$ cat src/rtl/endless_wave_pkg.sv
// Shared constants, colours and ship sequencer state type for Endless Wave.
// Used by ship_updater (optional SHIP_WALL_KILL_EN) and box_scanner.
package endless_wave_pkg;

   localparam int SCREEN_W  = 160;
   localparam int SCREEN_H  = 120;
   localparam int SHIP_SIZE = 8;

   localparam logic [2:0] BLACK = 3'b000;
   localparam logic [2:0] WHITE = 3'b111;

   localparam logic [7:0] SHIP_X      = 8'd20;
   localparam logic [6:0] START_Y     = 7'd56;
   localparam logic [6:0] STEP        = 7'd1;
   localparam logic [2:0] SHIP_COLOUR = 3'b010;
   localparam logic [6:0] MAX_Y       = 7'(SCREEN_H - SHIP_SIZE);

   typedef enum logic [2:0] {
      INIT_DRAW,
      IDLE,
      CHK_START,
      CHK_ARM,
      CHK_WAIT,
      ERASE,
      DRAW,
      DEAD
   } ship_state_t;

endpackage

$ cat src/rtl/ship_updater_if.sv
// Handshake between the ship sequencer and the 8x8 collision checker.
// master = ship_updater, slave = collision checker.
interface ship_updater_if;

   logic       check_start;
   logic [7:0] ref_x;
   logic [6:0] ref_y;
   logic       ship_dir;
   logic       check_done;
   logic       check_collision;

   modport master (
      output check_start, ref_x, ref_y, ship_dir,
      input  check_done, check_collision
   );

   modport slave (
      input  check_start, ref_x, ref_y, ship_dir,
      output check_done, check_collision
   );

endinterface

$ cat src/rtl/ship_updater_box_scanner.sv
// 8x8 raster counter, row-major with x fastest, one pixel per cycle.
// A start on the last pixel restarts seamlessly with no gap.
import endless_wave_pkg::*;

module box_scanner (
   input  logic       clock,
   input  logic       reset_n,
   input  logic       start,
   input  logic [7:0] baseX,
   input  logic [6:0] baseY,
   output logic [7:0] x,
   output logic [6:0] y,
   output logic       valid,
   output logic       last
);

   logic [2:0] col;
   logic [2:0] row;

   assign last = valid && (&{col, row});

   always_ff @(posedge clock) begin
      if (!reset_n) begin
         x     <= '0;
         y     <= '0;
         col   <= '0;
         row   <= '0;
         valid <= 1'b0;
      end else if (start) begin
         x     <= baseX;
         y     <= baseY;
         col   <= '0;
         row   <= '0;
         valid <= 1'b1;
      end else if (valid) begin
         if (last) begin
            valid <= 1'b0;
         end else if (col == 3'd7) begin
            col <= '0;
            row <= row + 3'd1;
            x   <= x - 8'd7;
            y   <= y + 7'd1;
         end else begin
            col <= col + 3'd1;
            x   <= x + 8'd1;
         end
      end
   end

endmodule

$ cat src/rtl/ship_updater.sv
// Per-frame ship sequencer: move, collision check, erase and redraw.
// Optional SHIP_WALL_KILL_EN: hitting row 0 or row 112 kills the ship.
import endless_wave_pkg::*;

module ship_updater (
   input  logic                  clock,
   input  logic                  reset_n,
   input  logic                  tick,
   input  logic                  dir_in,
   ship_updater_if.master        chk,
   output logic [7:0]            x,
   output logic [6:0]            y,
   output logic [2:0]            colour,
   output logic                  writeEn,
   output logic [6:0]            ship_y,
   output logic                  game_over,
   output logic                  busy
);

   ship_state_t state;

   logic [6:0] newY;
   logic [6:0] refY;
   logic       shipDir;
   logic       checkStart;

   logic [7:0] sumY;
   logic       underY;
   logic       overY;
   logic [6:0] clampY;

   logic       scanStart;
   logic       scanLast;
   logic [6:0] scanBaseY;
   logic [2:0] scanColour;

   assign chk.check_start = checkStart;
   assign chk.ref_x       = SHIP_X;
   assign chk.ref_y       = refY;
   assign chk.ship_dir    = shipDir;

   // 8-bit sum so moving up from row 0 shows as bit 7 instead of wrapping
   always_comb begin
      sumY   = dir_in ? ({1'b0, ship_y} - {1'b0, STEP})
                      : ({1'b0, ship_y} + {1'b0, STEP});
      underY = sumY[7];
      overY  = !sumY[7] && (sumY > {1'b0, MAX_Y});
      clampY = underY ? 7'd0 : (overY ? MAX_Y : sumY[6:0]);
   end

   assign scanStart =
      (state == INIT_DRAW && !writeEn) ||
      (state == CHK_WAIT && chk.check_done && !chk.check_collision) ||
      (state == ERASE && scanLast);

   assign scanBaseY  = (state == ERASE) ? newY : ship_y;
   assign scanColour = (state == CHK_WAIT) ? BLACK : SHIP_COLOUR;

   box_scanner u_scan (
      .clock   (clock),
      .reset_n (reset_n),
      .start   (scanStart),
      .baseX   (SHIP_X),
      .baseY   (scanBaseY),
      .x       (x),
      .y       (y),
      .valid   (writeEn),
      .last    (scanLast)
   );

   always_ff @(posedge clock) begin
      if (!reset_n) begin
         state      <= INIT_DRAW;
         ship_y     <= START_Y;
         newY       <= '0;
         refY       <= '0;
         shipDir    <= 1'b0;
         checkStart <= 1'b0;
         game_over  <= 1'b0;
         busy       <= 1'b0;
         colour     <= '0;
      end else begin
         checkStart <= 1'b0;
         if (scanStart) colour <= scanColour;
         unique case (state)
            INIT_DRAW: begin
               busy <= 1'b1;
               if (scanLast) begin
                  busy  <= 1'b0;
                  state <= IDLE;
               end
            end
            IDLE: begin
               if (tick) begin
                  shipDir <= dir_in;
                  newY    <= clampY;
                  refY    <= dir_in ? clampY + 7'd7 : clampY;
`ifdef SHIP_WALL_KILL_EN
                  if (underY || overY) begin
                     game_over <= 1'b1;
                     state     <= DEAD;
                  end else begin
                     checkStart <= 1'b1;
                     busy       <= 1'b1;
                     state      <= CHK_START;
                  end
`else
                  checkStart <= 1'b1;
                  busy       <= 1'b1;
                  state      <= CHK_START;
`endif
               end
            end
            CHK_START: state <= CHK_ARM;
            CHK_ARM:   state <= CHK_WAIT;
            CHK_WAIT: begin
               if (chk.check_done) begin
                  if (chk.check_collision) begin
                     game_over <= 1'b1;
                     busy      <= 1'b0;
                     state     <= DEAD;
                  end else begin
                     state <= ERASE;
                  end
               end
            end
            ERASE: begin
               if (scanLast) state <= DRAW;
            end
            DRAW: begin
               if (scanLast) begin
                  ship_y <= newY;
                  busy   <= 1'b0;
                  state  <= IDLE;
               end
            end
            DEAD: state <= DEAD;
            default: state <= INIT_DRAW;
         endcase
      end
   end

endmodule

$ cat src/flat_wrapper.sv
// flat-port wrapper written by rule: the top's interface ports become plain ports
module ship_updater_flat 
  (clock, reset_n, tick, dir_in, x, y, colour, writeEn, ship_y, game_over, busy, chk_check_start, chk_ref_x, chk_ref_y, chk_ship_dir, chk_check_done, chk_check_collision);
  ship_updater_if chk_i ();
  input  logic clock;
  input  logic reset_n;
  input  logic tick;
  input  logic dir_in;
  output logic [7:0] x;
  output logic [6:0] y;
  output logic [2:0] colour;
  output logic writeEn;
  output logic [6:0] ship_y;
  output logic game_over;
  output logic busy;
  output wire logic [$bits(chk_i.check_start)-1:0] chk_check_start;
  output wire logic [$bits(chk_i.ref_x)-1:0] chk_ref_x;
  output wire logic [$bits(chk_i.ref_y)-1:0] chk_ref_y;
  output wire logic [$bits(chk_i.ship_dir)-1:0] chk_ship_dir;
  input wire logic [$bits(chk_i.check_done)-1:0] chk_check_done;
  input wire logic [$bits(chk_i.check_collision)-1:0] chk_check_collision;
  assign chk_check_start = chk_i.check_start;
  assign chk_ref_x = chk_i.ref_x;
  assign chk_ref_y = chk_i.ref_y;
  assign chk_ship_dir = chk_i.ship_dir;
  assign chk_i.check_done = chk_check_done;
  assign chk_i.check_collision = chk_check_collision;
  ship_updater u_core (.clock(clock), .reset_n(reset_n), .tick(tick), .dir_in(dir_in), .chk(chk_i), .x(x), .y(y), .colour(colour), .writeEn(writeEn), .ship_y(ship_y), .game_over(game_over), .busy(busy));
endmodule
$ cat config.mk
export PLATFORM = asap7
export DESIGN_NAME = ship_updater_flat
export DESIGN_NICKNAME = d
export VERILOG_FILES = /design/src/rtl/endless_wave_pkg.sv /design/src/rtl/ship_updater_if.sv /design/src/rtl/ship_updater_box_scanner.sv /design/src/rtl/ship_updater.sv /design/src/flat_wrapper.sv
export SDC_FILE = /design/constraint.sdc
export NUM_CORES = 1
export LEC_CHECK = 0
export BUFFER_PORTS_ARGS = -buffer_cell BUFx2_ASAP7_75t_R
export CORE_MARGIN = 2
export CORE_UTILIZATION = 55
export CORNER = BC
export DETAILED_ROUTE_END_ITERATION = 12
export PLACE_DENSITY = 0.76
export SLEW_MARGIN = 20
export SYNTH_ARGS = -nofsm -noshare
export SYNTH_HDL_FRONTEND = slang
export SYNTH_SLANG_ARGS = --single-unit
$ cat constraint.sdc
# times in ps, capacitances in fF
create_clock -name clock -period 530 [get_ports clock]
set_input_delay 26.5 -clock clock [delete_from_list [all_inputs] [get_ports clock]]
set_output_delay 26.5 -clock clock [all_outputs]
set_load 1 [all_outputs]
==> results of run 1 <==
## worst paths after layout
kind	end	cells after the start
worst max-delay path	u_core.u_scan.x[3]	6
worst min-delay path	u_core.game_over	3
worst max register to register	u_core.u_scan.x[3]	6
worst min register to register	u_core.ship_y[5]	2
## synth_stat cells (all sizes together)
library cell / n
AND2: 21
AND3: 15
AND4: 11
AO21: 25
AO211: 2
AO22: 1
AO31: 1
AO32: 3
AOI21: 5
AOI211: 3
AOI221: 1
BUF: 37
DFFHQN: 51
FA: 3
INV: 55
NAND2: 28
NAND3: 3
NOR2: 10
NOR3: 4
OA21: 19
OA211: 29
OA22: 1
OA31: 2
OAI21: 5
OR2: 7
OR3: 15
OR4: 9
OR5: 3
TIEHI: 1
TIELO: 1
XNOR2: 19
XOR2: 2
## power breakdown
group	internal, mW	switching (mW)
Combinational	0.122	0.113
Sequential	0.204	0.0358
Clock	0.0164	0.0440
## cells by family after synthesis
group	share of synthesized area, %
adders and majority gates	1.27
DFF	30.9
and+or+nand+nor	25.4
other	0.182
AOI/OAI and AO/OA	23.2
buffers and inverters	11.9
xor gates and xnor gates	7.06
## metal layers
metal	vias up	part of all wire, %	track usage (%)
M3	154	48	11.2
M7	-	0	0
M5	2	2.3	1.20
M4	24	9.1	2.50
M2	1763	41	13.5
M6	0	0	0
M1	1325	-	-
## worst max-delay path: stages, from the launching register on
cell and delay [ps]:
DFFHQNx1 51, OR3x1 44, INVx3 20, AND4x1 27, AO32x1 65, NOR2x2 33
OA211x2 39
## flip-flops by register name (all words and copies together), names as in the netlist, 3 cells and up
register / count
u_core.chk.ref_y: 7
u_core.newY: 7
u_core.ship_y: 7
u_core.state: 3
u_core.u_scan.col: 3
u_core.u_scan.row: 3
u_core.u_scan.x: 8
u_core.u_scan.y: 7
## cell type report
cell class,instances,area [um^2]
Multi-Input combinational cell,247,27.4
Sequential cell,51,14.9
Clock buffer,6,0.437
Fill cell,478,34.7
Timing Repair Buffer,40,2.92
Clock inverter,1,0.0729
Inverter,55,2.48
Tap cell,68,1.98
Tie cell,10,0.437
==> reports/results.ini, run 1 <==
[synth]
yosysSeqAreaShare_pct=30.9
netlist_instances=392
synth.distinct_cells=42
avgSynthCellArea_um2=0.123
ys_seq_elements=51
yosys_warnings=1
yosysTopAreaCellShare_pct=30.9
synth_area_um2=48.1
synth_top_cell_by_area=DFFHQNx1
synth_top_cells_by_area=DFFHQNx1 31%, OA211x2 7.0%, XNOR2x2 5.7%, NAND2x1 4.7%, INVx1 4.6%

[worst_setup_path]
cp-end-kind=flip-flop
cp_data_required_time_ps=573
cp-start-kind=flip-flop
cp_max_fo=20
critPathArrivalTime_ps=328
path_class=reg -> reg
regToRegSetupSlack_ps=245
r2r-start=u_core.u_scan.col[0]
cp-startpoint=u_core.u_scan.col[0]

[global_route]
grt_max_degree=37
grt_overflow_total=0
grt_first_pass_wirelength_um=1420
grt_pass1_vias=2930
grt_util_all_layers_pct=5.85

[place]
finalWeightedCongestion=0.544
dpl_cell_area_um2=50.1
dpl.cell_count=471
dpl_worst_slack_ps=242
port_buffers=40
dp_hpwl_um=661

[clocking]
cts_setup_buffers=0
cts_sinks=51
insertion_delay_ps=42
cts_hold_buf=0
clk_pin_slew_ps=32
cts_buffers=5
cts_resized=0
cts_max_path_buffers=2
cts_root_buf=BUFx2
h-tree-depth=2
cts_tree=done

[timing]
fin_ws_ps=245
fin_crit_sh_pct=53.7
setup_viol=0
finalHoldViolCount=0
fin_crit_ps=285
tightest_slew_ps=127
slew_violations=0
relSlewSlack_pct=60.3
whs_ps=14.0
maxClockFrequency_mhz=3510
fin_tns_setup_ps=0
rsz0062_at_grt=no
skew_ps=4.25

[route]
routed-wl-m4_um=79
routed_via_density=6.84
ant_nets=0
routed_wl_um=869
via_count=3268
m2Wirelength_um=354
drt-initial-drc-count=93
drcViolationCount=0
route.m3.wl_um=414
wl_per_cell_um=1.82
dr.pass1.iters=3

[run]
maxCapViolations=0

[die]
ios=51
num_rows=34
die_y_um=13.4
initial_core_util_pct=56.4
core_um2=85.3
die-area_um2=178
die_w_um=13.4

[min_path]
min_from=chk_check_collision
hold_path.class=in -> reg

[pwr]
p_total_mw=0.536
ir_drop_mv=2.72
power_density_mw_per_mm2=10600
power.leakage_nw=32.7

[layout]
final_util_pct=59.4
final_cell_mix=51 x INVx1, 51 x DFFHQNx1, 46 x BUFx2
stdcell_area_um2=50.6
nets=419
drive_gt1_share_pct=38.3
final_cells=478
antenna_cells=0
syn2layout_area_growth_pct=5.21

[outcome]
status=finished clean

Power figures use the tool's default switching activity.
==> run 2, diff against run 1 <==
==> constraint.sdc (replaced) <==
# times in ps, capacitances in fF
create_clock -name clock -period 270 [get_ports clock]
set_input_delay 13.5 -clock clock [delete_from_list [all_inputs] [get_ports clock]]
set_output_delay 13.5 -clock clock [all_outputs]
set_load 1 [all_outputs]
==> run 2 against run 1 <==
  * Combinational power grew 110%
  * Register-to-register slack got worse by 230 ps
  * Global-route usage up 0.35 points
  * Sequential power grew 92%
==> reports/results.ini, run 2 (synthesis results as in run 1) <==
[timing]
rsz0062_at_grt=no
whs_ps=9.70
maxClockFrequency_mhz=4000
relSlewSlack_pct=75.1
tightest_slew_ps=79.8
fin_crit_ps=250
slew_violations=0
fin_crit_sh_pct=92.5
setup_viol=0
fin_tns_setup_ps=0
finalHoldViolCount=0
skew_ps=4.79

[layout]
stdcell_area_um2=52.6
largest-register=u_core.u_scan.x
antenna_cells=0
drive_gt1_share_pct=40.9
largest_reg_flops=8
final_util_pct=61.6
final_cell_mix=51 x INVx1, 51 x DFFHQNx1, 48 x BUFx2
n_fill_cell=461
syn2layout_area_growth_pct=9.28
nets=436

[place]
dpl_cell_area_um2=51.3
finalWeightedCongestion=0.541
port_buffers=40
dp_hpwl_um=704

[global_route]
grt_max_degree=36
grt_first_pass_wirelength_um=1490
grt_util_all_layers_pct=6.20
grt_overflow_total=0
grt_pass1_vias=3097

[pwr]
power.leakage_nw=35.1
p_comb_share_pct=42.7
p_clk_share_pct=16.7
switching_share_pct=35.1
power_density_mw_per_mm2=21600
p_seq_share_pct=40.6
ir_drop_mv=5.73
intPower_mw=0.736
switchingPower_mw=0.399

[route]
drcViolationCount=0
dr.pass1.iters=3
routed_via_density=6.91
wl_per_cell_um=1.86
routed_wl_um=924
ant_nets=0
via_count=3427
drt-initial-drc-count=72

[worst_setup_path]
r2r_cells=6
cp-end-kind=flip-flop
cp-start-kind=flip-flop
cp_data_required_time_ps=309
path_class=reg -> reg
cp_max_fo=16
critPathArrivalTime_ps=288

[die]
core_um2=85.3
ios=51
die_y_um=13.4
die_w_um=13.4
initial_core_util_pct=56.4
die-area_um2=178
num_rows=34

[clocking]
h-tree-depth=2
cts_setup_buffers=0
insertion_delay_ps=45
cts_sinks=51
clk_pin_slew_ps=37
cts_tree=done
cts_buffers=5
cts_max_path_buffers=2
cts_root_buf=BUFx2

[run]
maxCapViolations=0

[outcome]
status=finished clean

[min_path]
whs_path_depth=4
hold_path.class=in -> reg

## run 2: cell types whose count changed in the layout (fill, tap and decap cells not counted), sizes merged
| cell | change |
|---|---|
| BUF | +18 |
## run 2: worst max-delay path: stages, from the launching register on
cell and delay [ps]:
DFFHQNx1 67, OR5x1 38, OA31x2 22, XNOR2x2 26
AO211x2 38, AND4x1 30, OA31x2 20
## run 2: area by class of cell
| class | count | area, um^2 | share of cell area [%] |
|---|---|---|---|
| inverter | 55 | 2.48 | 4.72 |
| timing repair buffer | 57 | 4.36 | 8.29 |
| tie | 10 | 0.437 | 0.832 |
| multi-input combinational | 247 | 27.4 | 52.1 |
| tap | 68 | 1.98 | 3.77 |
| clock buffer | 7 | 0.919 | 1.75 |
| clock inverter | 1 | 0.102 | 0.194 |
| sequential | 51 | 14.9 | 28.3 |
## run 2: routing by layer
metal  wire length (um)  vias up  part of all wire [%]  GRT usage (%)
M1                    -     1362                     -              -
M2                  367     1841                    40           14.1
M3                  437      190                    47           11.9
M4                   93       34                    10           2.70
M5                   25        0                   2.7           1.43
M6                    0        0                     0              0
M7                    0        -                     0              0
## run 2: worst paths after layout
check	from	slack (ps)	endpoint
worst max-delay path	u_core.ship_y[1]	20	u_core.chk.ref_y[4]
worst min-delay path	chk_check_done	10	u_core.game_over
worst max register to register	u_core.ship_y[1]	20	u_core.chk.ref_y[4]
worst min register to register	u_core.chk.ref_y[2]	45	u_core.chk.ref_y[2]
## run 2: power by group through the flow
stage	sequential, mW	combinational [mW]	clock [mW]
finish	0.460	0.485	0.190
global route	0.465	0.512	0.199
CTS	0.460	0.488	0.189
detailed placement	0.473	0.485	0
global placement	0.471	0.482	0
floorplan	0.457	0.428	0
## run 2: metrics by stage
stage | power [mW] | instances | setup WS, ps
floorplan | 0.884 | 400 | 40.7
global placement | 0.953 | 485 | 25.0
detailed placement | 0.957 | 485 | 20.2
CTS | 1.14 | 496 | 21.8
global route | 1.18 | 496 | 15.0
finish | 1.13 | 496 | 20.3
## run 2: repair_timing
item / in CTS / in global routing
gates resized for setup: 0 / 0
hold endpoints to repair: 2 / 0
hold buffers: 3 / 0
setup endpoints to repair: 0 / 0
